===== src/rtl/rv_pkg.sv =====
// Shared RV32I encoding constants and the enums used by the instruction encoder.
package rv_pkg;

    // Base opcodes, identical to the values the main decoder matches on
    localparam logic [6:0] OP_R    = 7'b0110011;
    localparam logic [6:0] OP_I    = 7'b0010011;
    localparam logic [6:0] OP_LW   = 7'b0000011;
    localparam logic [6:0] OP_JALR = 7'b1100111;
    localparam logic [6:0] OP_S    = 7'b0100011;
    localparam logic [6:0] OP_B    = 7'b1100011;
    localparam logic [6:0] OP_J    = 7'b1101111;
    localparam logic [6:0] OP_U    = 7'b0110111;

    // funct3 values forced for the fixed-function classes
    localparam logic [2:0] F3_LW   = 3'b010;
    localparam logic [2:0] F3_JALR = 3'b000;

    // Instruction class as carried on the input bundle
    typedef enum logic [2:0] {
        CLS_R    = 3'd0,
        CLS_I    = 3'd1,
        CLS_LW   = 3'd2,
        CLS_JALR = 3'd3,
        CLS_S    = 3'd4,
        CLS_B    = 3'd5,
        CLS_J    = 3'd6,
        CLS_U    = 3'd7
    } cls_e;

    // Session state of the encoder
    typedef enum logic [1:0] {
        ST_IDLE  = 2'd0,
        ST_RUN   = 2'd1,
        ST_DRAIN = 2'd2,
        ST_DONE  = 2'd3
    } state_e;

endpackage


===== src/rtl/rv_imm_pack.sv =====
// Combinational packer: turns a decoded field bundle into one RV32I word.
// Immediate bits outside a format's range are simply not used.
module rv_imm_pack
    import rv_pkg::*;
(
    input  logic [2:0]  cls,
    input  logic [4:0]  rd,
    input  logic [4:0]  rs1,
    input  logic [4:0]  rs2,
    input  logic [2:0]  funct3,
    input  logic [6:0]  funct7,
    input  logic [31:0] imm,
    output logic [31:0] word,
    output logic        align_err
);

    cls_e cls_e_val;
    assign cls_e_val = cls_e'(cls);

    // Select the bit layout of the requested format
    always_comb begin
        word      = '0;
        align_err = 1'b0;
        case (cls_e_val)
            CLS_R:    word = {funct7, rs2, rs1, funct3, rd, OP_R};
            CLS_I:    word = {imm[11:0], rs1, funct3, rd, OP_I};
            CLS_LW:   word = {imm[11:0], rs1, F3_LW, rd, OP_LW};
            CLS_JALR: word = {imm[11:0], rs1, F3_JALR, rd, OP_JALR};
            CLS_S:    word = {imm[11:5], rs2, rs1, funct3, imm[4:0], OP_S};
            CLS_B: begin
                word      = {imm[12], imm[10:5], rs2, rs1, funct3, imm[4:1], imm[11], OP_B};
                align_err = imm[0];
            end
            CLS_J: begin
                word      = {imm[20], imm[10:1], imm[11], imm[19:12], rd, OP_J};
                align_err = imm[0];
            end
            CLS_U:    word = {imm[31:12], rd, OP_U};
        endcase
    end

endmodule


===== src/rtl/rv_instr_encoder.sv =====
// Streaming RV32I encoder: accepts field bundles, packs them and writes the
// words sequentially into instruction memory through a registered port.
module rv_instr_encoder
    import rv_pkg::*;
#(
    parameter int ADDR_W = 32,
    parameter int CNT_W  = 16
) (
    input  logic              clk,
    input  logic              rst_n,
    input  logic              start,
    input  logic [ADDR_W-1:0] base_addr,
    input  logic [CNT_W-1:0]  max_words,
    input  logic              in_valid,
    output logic              in_ready,
    input  logic              in_last,
    input  logic [2:0]        in_class,
    input  logic [4:0]        in_rd,
    input  logic [4:0]        in_rs1,
    input  logic [4:0]        in_rs2,
    input  logic [2:0]        in_funct3,
    input  logic [6:0]        in_funct7,
    input  logic [31:0]       in_imm,
    output logic              mem_we,
    output logic [ADDR_W-1:0] mem_addr,
    output logic [31:0]       mem_wdata,
    output logic              busy,
    output logic              done,
    output logic              err_align,
    output logic [CNT_W-1:0]  word_count
);

    localparam logic [CNT_W-1:0]  CNT_ONE   = CNT_W'(1);
    localparam logic [ADDR_W-1:0] ADDR_STEP = ADDR_W'(4);
    localparam logic [ADDR_W-1:0] ADDR_MASK = ~ADDR_W'(3);

    state_e             state_reg, state_next;
    logic [ADDR_W-1:0]  addr_reg;
    logic [CNT_W-1:0]   acc_cnt_reg;
    logic [CNT_W-1:0]   limit_reg;
    logic               err_align_reg;
    logic               mem_we_reg;
    logic [ADDR_W-1:0]  mem_addr_reg;
    logic [31:0]        mem_wdata_reg;
    logic [CNT_W-1:0]   word_count_reg;

    logic [31:0]        enc_word;
    logic               enc_align_err;
    logic               limit_hit;
    logic               xfer;
    logic               wr;
    logic               wr_hits_limit;
    logic               in_ready_next;
    logic               busy_next;
    logic               done_next;

    rv_imm_pack u_pack (
        .cls       (in_class),
        .rd        (in_rd),
        .rs1       (in_rs1),
        .rs2       (in_rs2),
        .funct3    (in_funct3),
        .funct7    (in_funct7),
        .imm       (in_imm),
        .word      (enc_word),
        .align_err (enc_align_err)
    );

    // The limit counts words actually accepted for writing; a rejected
    // misaligned bundle does not consume a slot.
    assign limit_hit     = (limit_reg != '0) && (acc_cnt_reg == limit_reg);
    assign xfer          = in_valid && in_ready_next;
    assign wr            = xfer && !enc_align_err;
    assign wr_hits_limit = wr && (limit_reg != '0) && ((acc_cnt_reg + CNT_ONE) == limit_reg);

    // Next-state and state-decoded outputs
    always_comb begin
        state_next    = state_reg;
        in_ready_next = 1'b0;
        busy_next     = 1'b1;
        done_next     = 1'b0;
        case (state_reg)
            ST_IDLE: begin
                busy_next = 1'b0;
                if (start) begin
                    state_next = ST_RUN;
                end
            end
            ST_RUN: begin
                in_ready_next = !limit_hit;
                if (in_valid && !limit_hit && (in_last || wr_hits_limit)) begin
                    state_next = ST_DRAIN;
                end
            end
            ST_DRAIN: begin
                state_next = ST_DONE;
            end
            ST_DONE: begin
                done_next  = 1'b1;
                state_next = ST_IDLE;
            end
        endcase
    end

    // State register
    always_ff @(posedge clk or negedge rst_n) begin
        if (!rst_n) begin
            state_reg <= ST_IDLE;
        end else begin
            state_reg <= state_next;
        end
    end

    // Address/count bookkeeping and the registered memory write port
    always_ff @(posedge clk or negedge rst_n) begin
        if (!rst_n) begin
            addr_reg       <= '0;
            acc_cnt_reg    <= '0;
            limit_reg      <= '0;
            err_align_reg  <= 1'b0;
            mem_we_reg     <= 1'b0;
            mem_addr_reg   <= '0;
            mem_wdata_reg  <= '0;
            word_count_reg <= '0;
        end else begin
            mem_we_reg <= wr;
            if (wr) begin
                mem_addr_reg  <= addr_reg;
                mem_wdata_reg <= enc_word;
                addr_reg      <= addr_reg + ADDR_STEP;
                acc_cnt_reg   <= acc_cnt_reg + CNT_ONE;
            end
            if (mem_we_reg) begin
                word_count_reg <= word_count_reg + CNT_ONE;
            end
            if (xfer && enc_align_err) begin
                err_align_reg <= 1'b1;
            end
            // A new session can only open from IDLE, where no write is in flight
            if ((state_reg == ST_IDLE) && start) begin
                addr_reg       <= base_addr & ADDR_MASK;
                acc_cnt_reg    <= '0;
                limit_reg      <= max_words;
                err_align_reg  <= 1'b0;
                word_count_reg <= '0;
            end
        end
    end

    assign in_ready   = in_ready_next;
    assign busy       = busy_next;
    assign done       = done_next;
    assign err_align  = err_align_reg;
    assign mem_we     = mem_we_reg;
    assign mem_addr   = mem_addr_reg;
    assign mem_wdata  = mem_wdata_reg;
    assign word_count = word_count_reg;

endmodule


===== config.mk =====
export PLATFORM = asap7
export DESIGN_NAME = rv_instr_encoder
export DESIGN_NICKNAME = d
export VERILOG_FILES = /design/src/rtl/rv_pkg.sv /design/src/rtl/rv_imm_pack.sv /design/src/rtl/rv_instr_encoder.sv
export SDC_FILE = /design/constraint.sdc
export NUM_CORES = 1
export LEC_CHECK = 0
export BUFFER_PORTS_ARGS = -buffer_cell BUFx2_ASAP7_75t_R
export CAP_MARGIN = 20
export CORE_MARGIN = 1
export CORE_UTILIZATION = 56
export CORNER = TC
export CTS_CLUSTER_DIAMETER = 15
export DETAILED_ROUTE_END_ITERATION = 8
export HOLD_SLACK_MARGIN = 6.0
export PLACE_DENSITY_LB_ADDON = 0.25
export SLEW_MARGIN = 20
export SYNTH_ARGS = -nofsm -noshare
export SYNTH_HDL_FRONTEND = slang
export SYNTH_SLANG_ARGS = --single-unit

===== constraint.sdc =====
# times in ps, capacitances in fF
create_clock -name clk -period 406 [get_ports clk]
set_input_delay 81.2 -clock clk [delete_from_list [all_inputs] [get_ports clk]]
set_output_delay 81.2 -clock clk [all_outputs]
set_load 1 [all_outputs]

==> results of run 1 <==
power breakdown:
group / internal, mW / switching [mW]
logic: 0.518 / 0.422
clock network: 0.240 / 0.175
registers: 0.623 / 0.120
total: 1.38 / 0.717
path summary, 6_finish.rpt:
kind	endpoint	slack [ps]	cells after the start
min reg2reg	mem_wdata[1]$_DFFE_PN0P_	56	1
max reg2reg	addr_reg[30]$_DFFE_PN0P_	15	7
min in group clk	limit_reg[11]$_DFFE_PN0P_	17	2
min	acc_cnt_reg[15]$_DFFE_PN0P_	15	1
max	in_ready	3	6
max in group asynchronous	mem_addr[28]$_DFFE_PN0P_	250	2
per-layer routing:
metal	track usage [%]	routed length [um]	share of wire [%]	up-vias
M6	0	0	0	0
M4	4.25	308	12	113
M7	0	0	0	-
M1	-	-	-	3425
M5	3.45	93	3.8	0
M3	20.7	1190	48	655
M2	26.0	887	36	4798
stage by stage:
| stage | utilization [%] | TNS [ps] | instances |
|---|---|---|---|
| 6_report | 72.1 | 0 | 1329 |
| 5_1_grt | 72.1 | -8.07 | 1329 |
| 4_1_cts | 71.5 | -1.86 | 1315 |
| 3_5_place_dp | 68.6 | 0 | 1279 |
| 3_3_place_gp | 68.6 | 0 | 1279 |
| 2_1_floorplan | - | 0 | 991 |
kinds of logic after synthesis:
group / after synthesis / share of synthesized area (%)
and+or+nand+nor: 264 / 20.3
xor gates and xnor gates: 43 / 5.83
buffers and inverters: 170 / 7.64
DFF: 143 / 45.8
AOI/OAI and AO/OA: 225 / 20.2
adders and majority gates: 1 / 0.111
other: 2 / 0.0740
placed cells by master (no fill, tap or decap), types with 28 or more instances in the layout:
| cell | Yosys | layout |
|---|---|---|
| AND2x2 | 34 | 34 |
| AND3x1 | 36 | 36 |
| AO21x1 | 84 | 83 |
| BUFx2 | 50 | 191 |
| BUFx3 | 1 | 50 |
| DFFASRHQNx1 | 143 | 143 |
| INVx1 | 118 | 117 |
| NAND2x1 | 65 | 65 |
| OA21x2 | 55 | 55 |
| OR3x1 | 36 | 36 |
| TIEHIx1 | 1 | 143 |
| XNOR2x2 | 28 | 28 |
cell type report:
class,count,area [um^2],area share (%)
multi-input cells,533,55.0,36.8
clock buffers,23,4.53,3.04
inverters,118,5.19,3.48
well taps,106,3.09,2.07
clock inverters,9,1.04,0.693
tie cells,145,6.34,4.25
repair buffers,252,19.9,13.3
flip-flops and latches,143,54.2,36.3
critical path, delay by kind of cell, from the launching register on:
family / cells / cell delay [ps]
flip-flops: 1 / 75
XOR/XNOR: 1 / 39
AND/OR/NAND/NOR: 4 / 106
buffers and inverters: 1 / 17
repair_timing:
action                                  in CTS  in global routing
setup buffers                                4                 14
pin swaps                                    4                  3
gates resized for setup                      1                  0
endpoints found under the setup margin       1                  1
==> run summary, run 1 <==
Starting DRT DRC Count - 243
top post-synthesis cells by area - DFFASRHQNx1 (46%), AO21x1 (6.2%), NAND2x1 (4.8%)
period utilisation layout - 99.3%
clock slew at the register clock pins of the worst setup and hold paths - 16 ps
global route total overflow - 0
pin count of the biggest net entering global routing - 65
WP data arrival - 322 ps
H-tree depth - 4
remaining antenna violation count - 0
CTS max path bufs - 2
sequential area share after synthesis - 45.8%
FF-to-FF Start - addr_reg[5]$_DFFE_PN0P_
crit-path max FO - 5
Die Height - 16.5 um
post-DP HPWL - 1860 um
Die X - 16.5 um
Top-Level Pins - 198
number of global-route vias before repair - 8178
CP peak stage delay - 75 ps
outcome - finished, final reports clean
CP endpoint kind - output pin
Hold-fix buffers, CTS - 0
share of post-route cells with drive strength above 1 - 40.1%
worst min path class - primary input to async pin
Crit. Startpoint - acc_cnt_reg[1]$_DFFE_PN0P_
Slew @ Worst Pin - 196 ps
#FFs+latches synth - 143
number of flip-flops under the largest register name - 31
kind of critical path - flop to output pin
Total GRT Usage - 11.0%
Slew HR - 38.6%
Leak - 109 nW
power after layout - 2.10 mW
Yosys cell types - 35
WHS - 15.2 ps
die area - 273 um^2
Req. time, crit path - 325 ps
share of the synthesized area in the top cell type - 45.8%
fill count - 1130
vias post-DR - 8991
top_reg_cell synth - DFFASRHQNx1
Post-Place Cell Area - 142 um^2
final WL - 2480 um
Final Slew Violations - 0
min Tclk post-route - 403 ps
IO Port Bufs - 193
slowest CP cell - DFFASRHQNx1
pre-CTS setup slack - 22.7 ps
setup slack after layout - 2.93 ps
max cap viols - 0
clock sink total - 143
Clk Latency, worst-skew pair - 84 ps
Post-Syn Instances - 848
Initial Utilization - 57.1%
post-DR wirelength/cell - 1.86 um
Clock Skew - 5.64 ps
post-DR vias/cell - 6.77
top post-synthesis cells by count - DFFASRHQNx1 (143), INVx1 (118), AO21x1 (84)
final setup fails - 0
startpoint types - flop
Ys Warns - 1
diode count - 0
post-route cell area - 149 um^2
RSZ-0062 raised after global routing - yes
top-count cell post-synth - DFFASRHQNx1
first drt pass iteration count - 5
peak supply drop - 5520 uV
Hold Vio Cnt, Final - 0
synthesis-to-finish area growth - 26.2%
fraction of registers with async set/reset - 100%
CTS tree - done
gpl congestion - 0.562
core area - 207 um^2
Syn Std Cell Area - 118 um^2
clock buffer count from CTS - 17
placement row count - 53
Critical Path, Cell by Cell - XNOR2x2 -> AND4x1 -> AND5x1 -> NAND2x1 -> AND2x2 -> BUFx3
Power Dens Cells - 14100 nW/um^2
cell taking the most area after synthesis - DFFASRHQNx1
CTS root buffer - BUFx4
NumNets Final - 1323
drt drc - 0
Avg Inst Size Synth - 0.139 um^2
first-pass GRT wire length - 3980 um
FMAX - 2480 MHz
(Power assumes the default switching activity.)
==> inputs of run 2 (changes only) <==
--- a/config.mk
+++ b/config.mk
@@ -15,3 +15,3 @@
 export HOLD_SLACK_MARGIN = 6.0
-export PLACE_DENSITY_LB_ADDON = 0.25
+export PLACE_DENSITY = 0.82
 export SLEW_MARGIN = 20
--- a/constraint.sdc
+++ b/constraint.sdc
@@ -4,2 +4,2 @@
 set_output_delay 81.2 -clock clk [all_outputs]
-set_load 1 [all_outputs]
+set_load 2 [all_outputs]
==> run summary, run 2 (same netlist as run 1, synthesis figures left out) <==
outcome - finished, final reports clean
remaining antenna violation count - 0 (unchanged)
core area - 207 um^2 (unchanged)
Power Dens Cells - 14300 nW/um^2 (+2.1%)
first drt pass iteration count - 6 (+1)
CP endpoint kind - flop
Initial Utilization - 57.1% (unchanged)
Buf/Inv on CP - 2 (+1)
crit-path max FO - 7 (+2)
global route total overflow - 0 (unchanged)
placement row count - 53 (unchanged)
Leak - 110 nW (+0.71%)
commonest non-fill, non-tap cell in the layout - BUFx2
fin cells - 1337 (+0.60%)
clock buffer count from CTS - 17 (unchanged)
IO Port Bufs - 193 (unchanged)
Int Power - 1.38 mW (-0.21%)
Sw Pwr - 766 uW (+6.9%)
Clock Skew - 6.95 ps (+1.31 ps)
post-DR wirelength/cell - 1.90 um (+2.0%)
clock slew at the register clock pins of the worst setup and hold paths - 17 ps (about the same)
post-DR vias/cell - 6.78 (+0.28%)
final WL - 2540 um (+2.6%)
setup slack after layout - 6.70 ps (+3.77 ps)
vias post-DR - 9070 (+0.88%)
Sequential Power Share - 34.6% (-0.8 points)
first-pass GRT wire length - 4030 um (+1.3%)
post-DP HPWL - 1880 um (+1.1%)
clock power share - 18.7% (-1.1 points)
Slew @ Worst Pin - 204 ps (+7.33 ps)
Final Slew Violations - 0 (unchanged)
worst min path class - primary input to flop
min Tclk post-route - 399 ps (-3.77 ps)
drt drc - 0 (unchanged)
Die Height - 16.5 um (unchanged)
final setup fails - 0 (unchanged)
pre-CTS setup slack - 17.6 ps (-5.09 ps)
CP peak stage delay - 64 ps (-11 ps)
Critical Path, Cell by Cell - BUFx3 -> BUFx3 -> OR4x1 -> OR4x1 -> OR3x1 -> XNOR2x2 -> AND4x1 -> AO21x1 -> AO32x1
Die X - 16.5 um (unchanged)
Total GRT Usage - 11.1% (+0.16 points)
Sw Ratio - 35.7% (+1.6 points)
H-tree depth - 4 (unchanged)
share of post-route cells with drive strength above 1 - 40.5% (+0.39 points)
FMAX - 2500 MHz (+0.94%)
peak supply drop - 4900 uV (-11%)
Clk Latency, worst-skew pair - 85 ps (about the same)
diode count - 0 (unchanged)
WP data arrival - 461 ps (+139 ps)
pin count of the biggest net entering global routing - 67 (+3.1%)
max cap viols - 0 (unchanged)
Req. time, crit path - 467 ps (+142 ps)
Hold Vio Cnt, Final - 0 (unchanged)
Slew HR - 36.3% (-2.3 points)
number of flip-flops under the largest register name - 31 (unchanged)
commonest cells after routing, fill and taps aside - BUFx2 (191), DFFASRHQNx1 (143), TIEHIx1 (143)
fraction of power consumed by combinational cells - 46.7% (+1.9 points)
gpl congestion - 0.577 (+2.6%)
R2R Setup Slk - 7 ps (-8 ps)
die area - 273 um^2 (unchanged)
number of global-route vias before repair - 8357 (+2.2%)
total placed cells including tap cells - 1282 (+0.23%)
period utilisation layout - 98.3% (-0.93 points)
kind of critical path - flop to flop
power after layout - 2.14 mW (+2.2%)
Top-Level Pins - 198 (unchanged)
clock sink total - 143 (unchanged)
NumNets Final - 1332 (+0.68%)
Starting DRT DRC Count - 224 (-7.8%)
CTS tree - done
CTS max path bufs - 2 (unchanged)
synthesis-to-finish area growth - 26.4%
startpoint types - flop
CTS root buffer - BUFx4
slowest CP cell - DFFASRHQNx1
Crit path max-delay family - simple AND/OR/NAND/NOR gates
==> run 2: worst reg2reg max path, stage by stage (launching register included) <==
cell and delay (ps):
DFFASRHQNx1 64, BUFx3 28, BUFx3 22, OR4x1 47
OR4x1 62, OR3x1 38, XNOR2x2 29, AND4x1 39
AO21x1 23, AO32x1 25
==> run 2: power groups by stage <==
stage / Clock [mW] / Combinational [mW] / Sequential [mW]
2_1_floorplan: 0 / 0.723 / 0.745
3_3_place_gp: 0 / 0.936 / 0.754
3_5_place_dp: 0 / 0.948 / 0.757
4_1_cts: 0.404 / 0.978 / 0.744
5_1_grt: 0.418 / 1.05 / 0.751
6_report: 0.401 / 1.00 / 0.742
==> run 2: worst paths after layout <==
path,start,to,depth (start not counted)
worst max-delay path,acc_cnt_reg[2]$_DFFE_PN0P_,state_reg[1]$_DFFE_PN0P_,9
worst min-delay path,max_words[7],limit_reg[7]$_DFFE_PN0P_,2
worst max register to register,acc_cnt_reg[2]$_DFFE_PN0P_,state_reg[1]$_DFFE_PN0P_,9
worst min register to register,mem_wdata[1]$_DFFE_PN0P_,mem_wdata[1]$_DFFE_PN0P_,1
max in group asynchronous,rst_n,addr_reg[3]$_DFFE_PN0P_,2
min in group asynchronous,rst_n,acc_cnt_reg[8]$_DFFE_PN0P_,1
==> run 2: area by class of cell <==
class | count | area [um^2]
Fill cell | 1134 | 57.6
Multi-Input combinational cell | 533 | 55.0
Sequential cell | 143 | 54.2
Timing Repair Buffer | 261 | 20.6
Tie cell | 145 | 6.34
Inverter | 118 | 5.19
Clock buffer | 21 | 4.18
Tap cell | 106 | 3.09
Clock inverter | 10 | 0.919
==> run 2: metrics by stage <==
step	cell area [um^2]	TNS, ps	hold WS, ps	utilization (%)
floorplan	125	0	53.9	-
global placement	142	0	56.4	68.7
detailed placement	142	0	56.5	68.7
CTS	148	0	13.8	71.7
global route	150	-1.20	11.4	72.2
finish	150	0	16.2	72.2
==> run 2: routing by layer <==
metal  track usage [%]  wire [um]
M2                25.4        901
M3                21.1       1210
M4                5.04        320
M5                3.55        113
M6                   0          0
M7                   0          0
==> run 2: what timing repair did <==
action	4_1_cts	5_1_grt
hold buffers	0	0
pin swaps	1	7
cloned	0	0
setup endpoints to repair	1	1
resized for setup	0	2
setup buffers	12	12
==> inputs of run 3 (changes only) <==
- ABC_AREA: default -> 1
- CORE_UTILIZATION: 56 -> 58
- PLACE_DENSITY: 0.82 -> 0.84
- SLEW_MARGIN: 20 -> default
- clock period: 406 -> 470 ps (I/O delays scaled with it)
==> run summary, run 3 <==
number of global-route vias before repair - 9134 (+9.3%)
clock slew at the register clock pins of the worst setup and hold paths - 17 ps (about the same)
number of setup buffers added after CTS - 0 (-12)
share of post-route cells with drive strength above 1 - 26.5% (-14 points)
cell taking the most area after synthesis - DFFASRHQNx1
NumNets Final - 1430 (+7.4%)
kind of critical path - flop to flop
Clock Skew - 5.35 ps (-1.60 ps)
#FFs+latches synth - 143 (unchanged)
Syn Std Cell Area - 132 um^2 (+12%)
CP endpoint kind - flop
number of flip-flops under the largest register name - 31 (unchanged)
WP data arrival - 478 ps (+18 ps)
Total GRT Usage - 10.8% (-0.31 points)
diode count - 0 (unchanged)
commonest cells after routing, fill and taps aside - BUFx2 (193), INVx1 (149), DFFASRHQNx1 (143), TIEHIx1 (143), NOR2x1 (142)
first-pass GRT wire length - 4130 um (+2.3%)
M3 Resource Use GR - 21.4% (+0.26 points)
FMAX - 2380 MHz (-4.9%)
max cap viols - 0 (unchanged)
Leak - 108 nW (-2.0%)
post-DP HPWL - 1870 um (-0.62%)
Int Power - 1.13 mW (-18%)
top post-synthesis cells by count - INVx1 (149), DFFASRHQNx1 (143), NOR2x1 (142)
Ys Warns - 1 (unchanged)
multi-input logic area - 67.3 um^2 (+22%)
Top-Level Pins - 198 (unchanged)
remaining antenna violation count - 0 (unchanged)
fill count - 1168 (+3.0%)
Top Usage Layer GRT - M2
fraction of power consumed by combinational cells - 48.4% (+1.7 points)
first drt pass iteration count - 4 (-2)
top-count cell post-synth - INVx1
drt drc - 0 (unchanged)
final WL - 2510 um (-1.1%)
Compound-Gate Fraction of Synth Area - 18.0% (-2.2 points)
sequential area share after synthesis - 41.0% (-4.8 points)
Seq. cell area - 54.2 um^2 (unchanged)
Hold-fix buffers, CTS - 0 (unchanged)
period utilisation layout - 89.3% (-9.0 points)
Post-Place Cell Area - 153 um^2 (+7.7%)
startpoint types - flop
Yosys cell types - 36 (+2.9%)
worst min path class - primary input to async pin
clock power share - 17.6% (-1.1 points)
clock sink total - 143 (unchanged)
global route total overflow - 0 (unchanged)
Die Height - 17.1 um (+3.4%)
commonest non-fill, non-tap cell in the layout - BUFx2
peak supply drop - 5360 uV (+9.5%)
Starting DRT DRC Count - 192 (-14%)
final setup fails - 0 (unchanged)
Setup TNS Final - 0 ps (unchanged)
gpl congestion - 0.546 (-5.4%)
Sw Ratio - 40.8% (+5.1 points)
H-tree depth - 4 (unchanged)
GR Util M4 - 4.91% (-0.13 points)
Clk Latency, worst-skew pair - 84 ps (about the same)
Req. time, crit path - 528 ps (+61 ps)
vias post-DR - 9369 (+3.3%)
post-route cell area - 158 um^2 (+5.8%)
largest family of logic cells by synthesized area - simple AND/OR/NAND/NOR gates
M2 Use GR - 23.9% (-1.5 points)
Slew @ Worst Pin - 196 ps (-7.53 ps)
Sequential Power Share - 34.0% (-0.6 points)
die area - 292 um^2 (+6.9%)
placement row count - 55 (+3.8%)
outcome - finished, final reports clean
Avg Inst Size Synth - 0.132 um^2 (-5.1%)
fraction of registers with async set/reset - 100% (unchanged)
pin count of the biggest net entering global routing - 119 (+78%)
post-DR vias/cell - 6.51 (-4.1%)
Final Slew Violations - 0 (unchanged)
CTS root buffer - BUFx4
simple-gate share of the synthesized area - 26.2% (+5.9 points)
crit-path max FO - 49 (+42)
core area - 223 um^2 (+7.6%)
post-DR wirelength/cell - 1.75 um (-8.2%)
Post-Syn Instances - 998 (+18%)
Power Dens Cells - 12100 nW/um^2 (-16%)
CTS max path bufs - 2 (unchanged)
power after layout - 1.92 mW (-11%)
Adder-Cell Fraction of Synth Area - 0% (-0.11 points)
IO Port Bufs - 193 (unchanged)
top post-synthesis cells by area - DFFASRHQNx1 (41%), NOR2x1 (9.4%), AO21x1 (7.7%)
Slew HR - 38.7% (+2.4 points)
RSZ-0062 raised after global routing - no
cts repair resizes - 0 (unchanged)
Die X - 17.1 um (+3.4%)
worst reg2reg path depth - 11 (+2)
share of the synthesized area in the top cell type - 41.0% (-4.8 points)
top_reg_cell synth - DFFASRHQNx1
clock buffer count from CTS - 17 (unchanged)
post-synthesis xor/xnor area fraction - 6.71% (+0.88 points)
Hold Vio Cnt, Final - 0 (unchanged)
synthesis-to-finish area growth - 19.8%
min Tclk post-route - 420 ps (+20.4 ps)
CTS tree - done
Sw Pwr - 782 uW (+2.0%)
Initial Utilization - 59.2% (+2.1 points)
-- run 3: cell count changes in the layout (fill, tap and decap cells not counted), moves of 32 or more --
cell	before	now
AO21x1	83	116
BUFx3	59	5
INVx1	117	149
NAND2x1	65	108
NOR2x1	26	142
-- run 3: final timing paths --
kind | slack (ps) | to | startpoint
worst max register to register | 50 | acc_cnt_reg[3]$_DFFE_PN0P_ | acc_cnt_reg[7]$_DFFE_PN0P_
worst max-delay path | 50 | acc_cnt_reg[3]$_DFFE_PN0P_ | acc_cnt_reg[7]$_DFFE_PN0P_
min in group clk | 31 | limit_reg[6]$_DFFE_PN0P_ | max_words[6]
worst min register to register | 56 | mem_wdata[1]$_DFFE_PN0P_ | mem_wdata[1]$_DFFE_PN0P_
worst min-delay path | 31 | mem_addr[2]$_DFFE_PN0P_ | rst_n
max in group asynchronous | 324 | word_count[10]$_DFFE_PN0P_ | rst_n
-- run 3: logic make-up after synthesis --
kind of cell    after synthesis
flops                       143
xor+xnor                     55
compound gates              234
buf+inv                     196
simple gates                368
other cells                   2
-- run 3: area by class of cell --
class | instances | area share (%)
clock inverters | 11 | 0.617
repair buffers | 203 | 9.87
multi-input cells | 657 | 42.5
clock buffers | 21 | 2.54
flip-flops and latches | 143 | 34.3
well taps | 110 | 2.03
tie cells | 145 | 4.01
inverters | 150 | 4.16
-- run 3: per-stage QoR --
| step | std cells | hold slack (ps) | setup WS [ps] | utilization, % |
|---|---|---|---|---|
| after floorplan | 1141 | 53.9 | 124 | - |
| after global placement | 1408 | 56.1 | 63.2 | 68.7 |
| after detailed placement | 1408 | 55.7 | 57.4 | 68.7 |
| after CTS | 1440 | 27.6 | 60.9 | 71.0 |
| after global routing | 1440 | 25.6 | 40.5 | 71.0 |
| final | 1440 | 30.7 | 50.3 | 71.0 |
-- run 3: metal layers --
metal	routed length [um]	vias to the layer above
M1	-	3651
M2	871	5006
M3	1210	596
M4	337	114
M5	96	2
M6	0	0
M7	0	-
-- run 3: critical path, cell delays in order, from the launching register on --
cell	delay [ps]
DFFASRHQNx1	76
XNOR2x2	40
INVx1	15
NOR2x1	12
AND2x2	22
OAI21x1	14
OAI21x1	30
NOR2x1	27
AOI21x1	19
BUFx6f	49
INVx2	48
OAI22x1	20
-- run 3: power by group through the flow --
| stage | sequential [mW] | clock (mW) | combinational [mW] |
|---|---|---|---|
| detailed placement | 0.656 | 0 | 0.928 |
| finish | 0.651 | 0.337 | 0.927 |
| global route | 0.662 | 0.353 | 0.975 |
| CTS | 0.652 | 0.341 | 0.930 |
| floorplan | 0.635 | 0 | 0.782 |
| global placement | 0.655 | 0 | 0.916 |
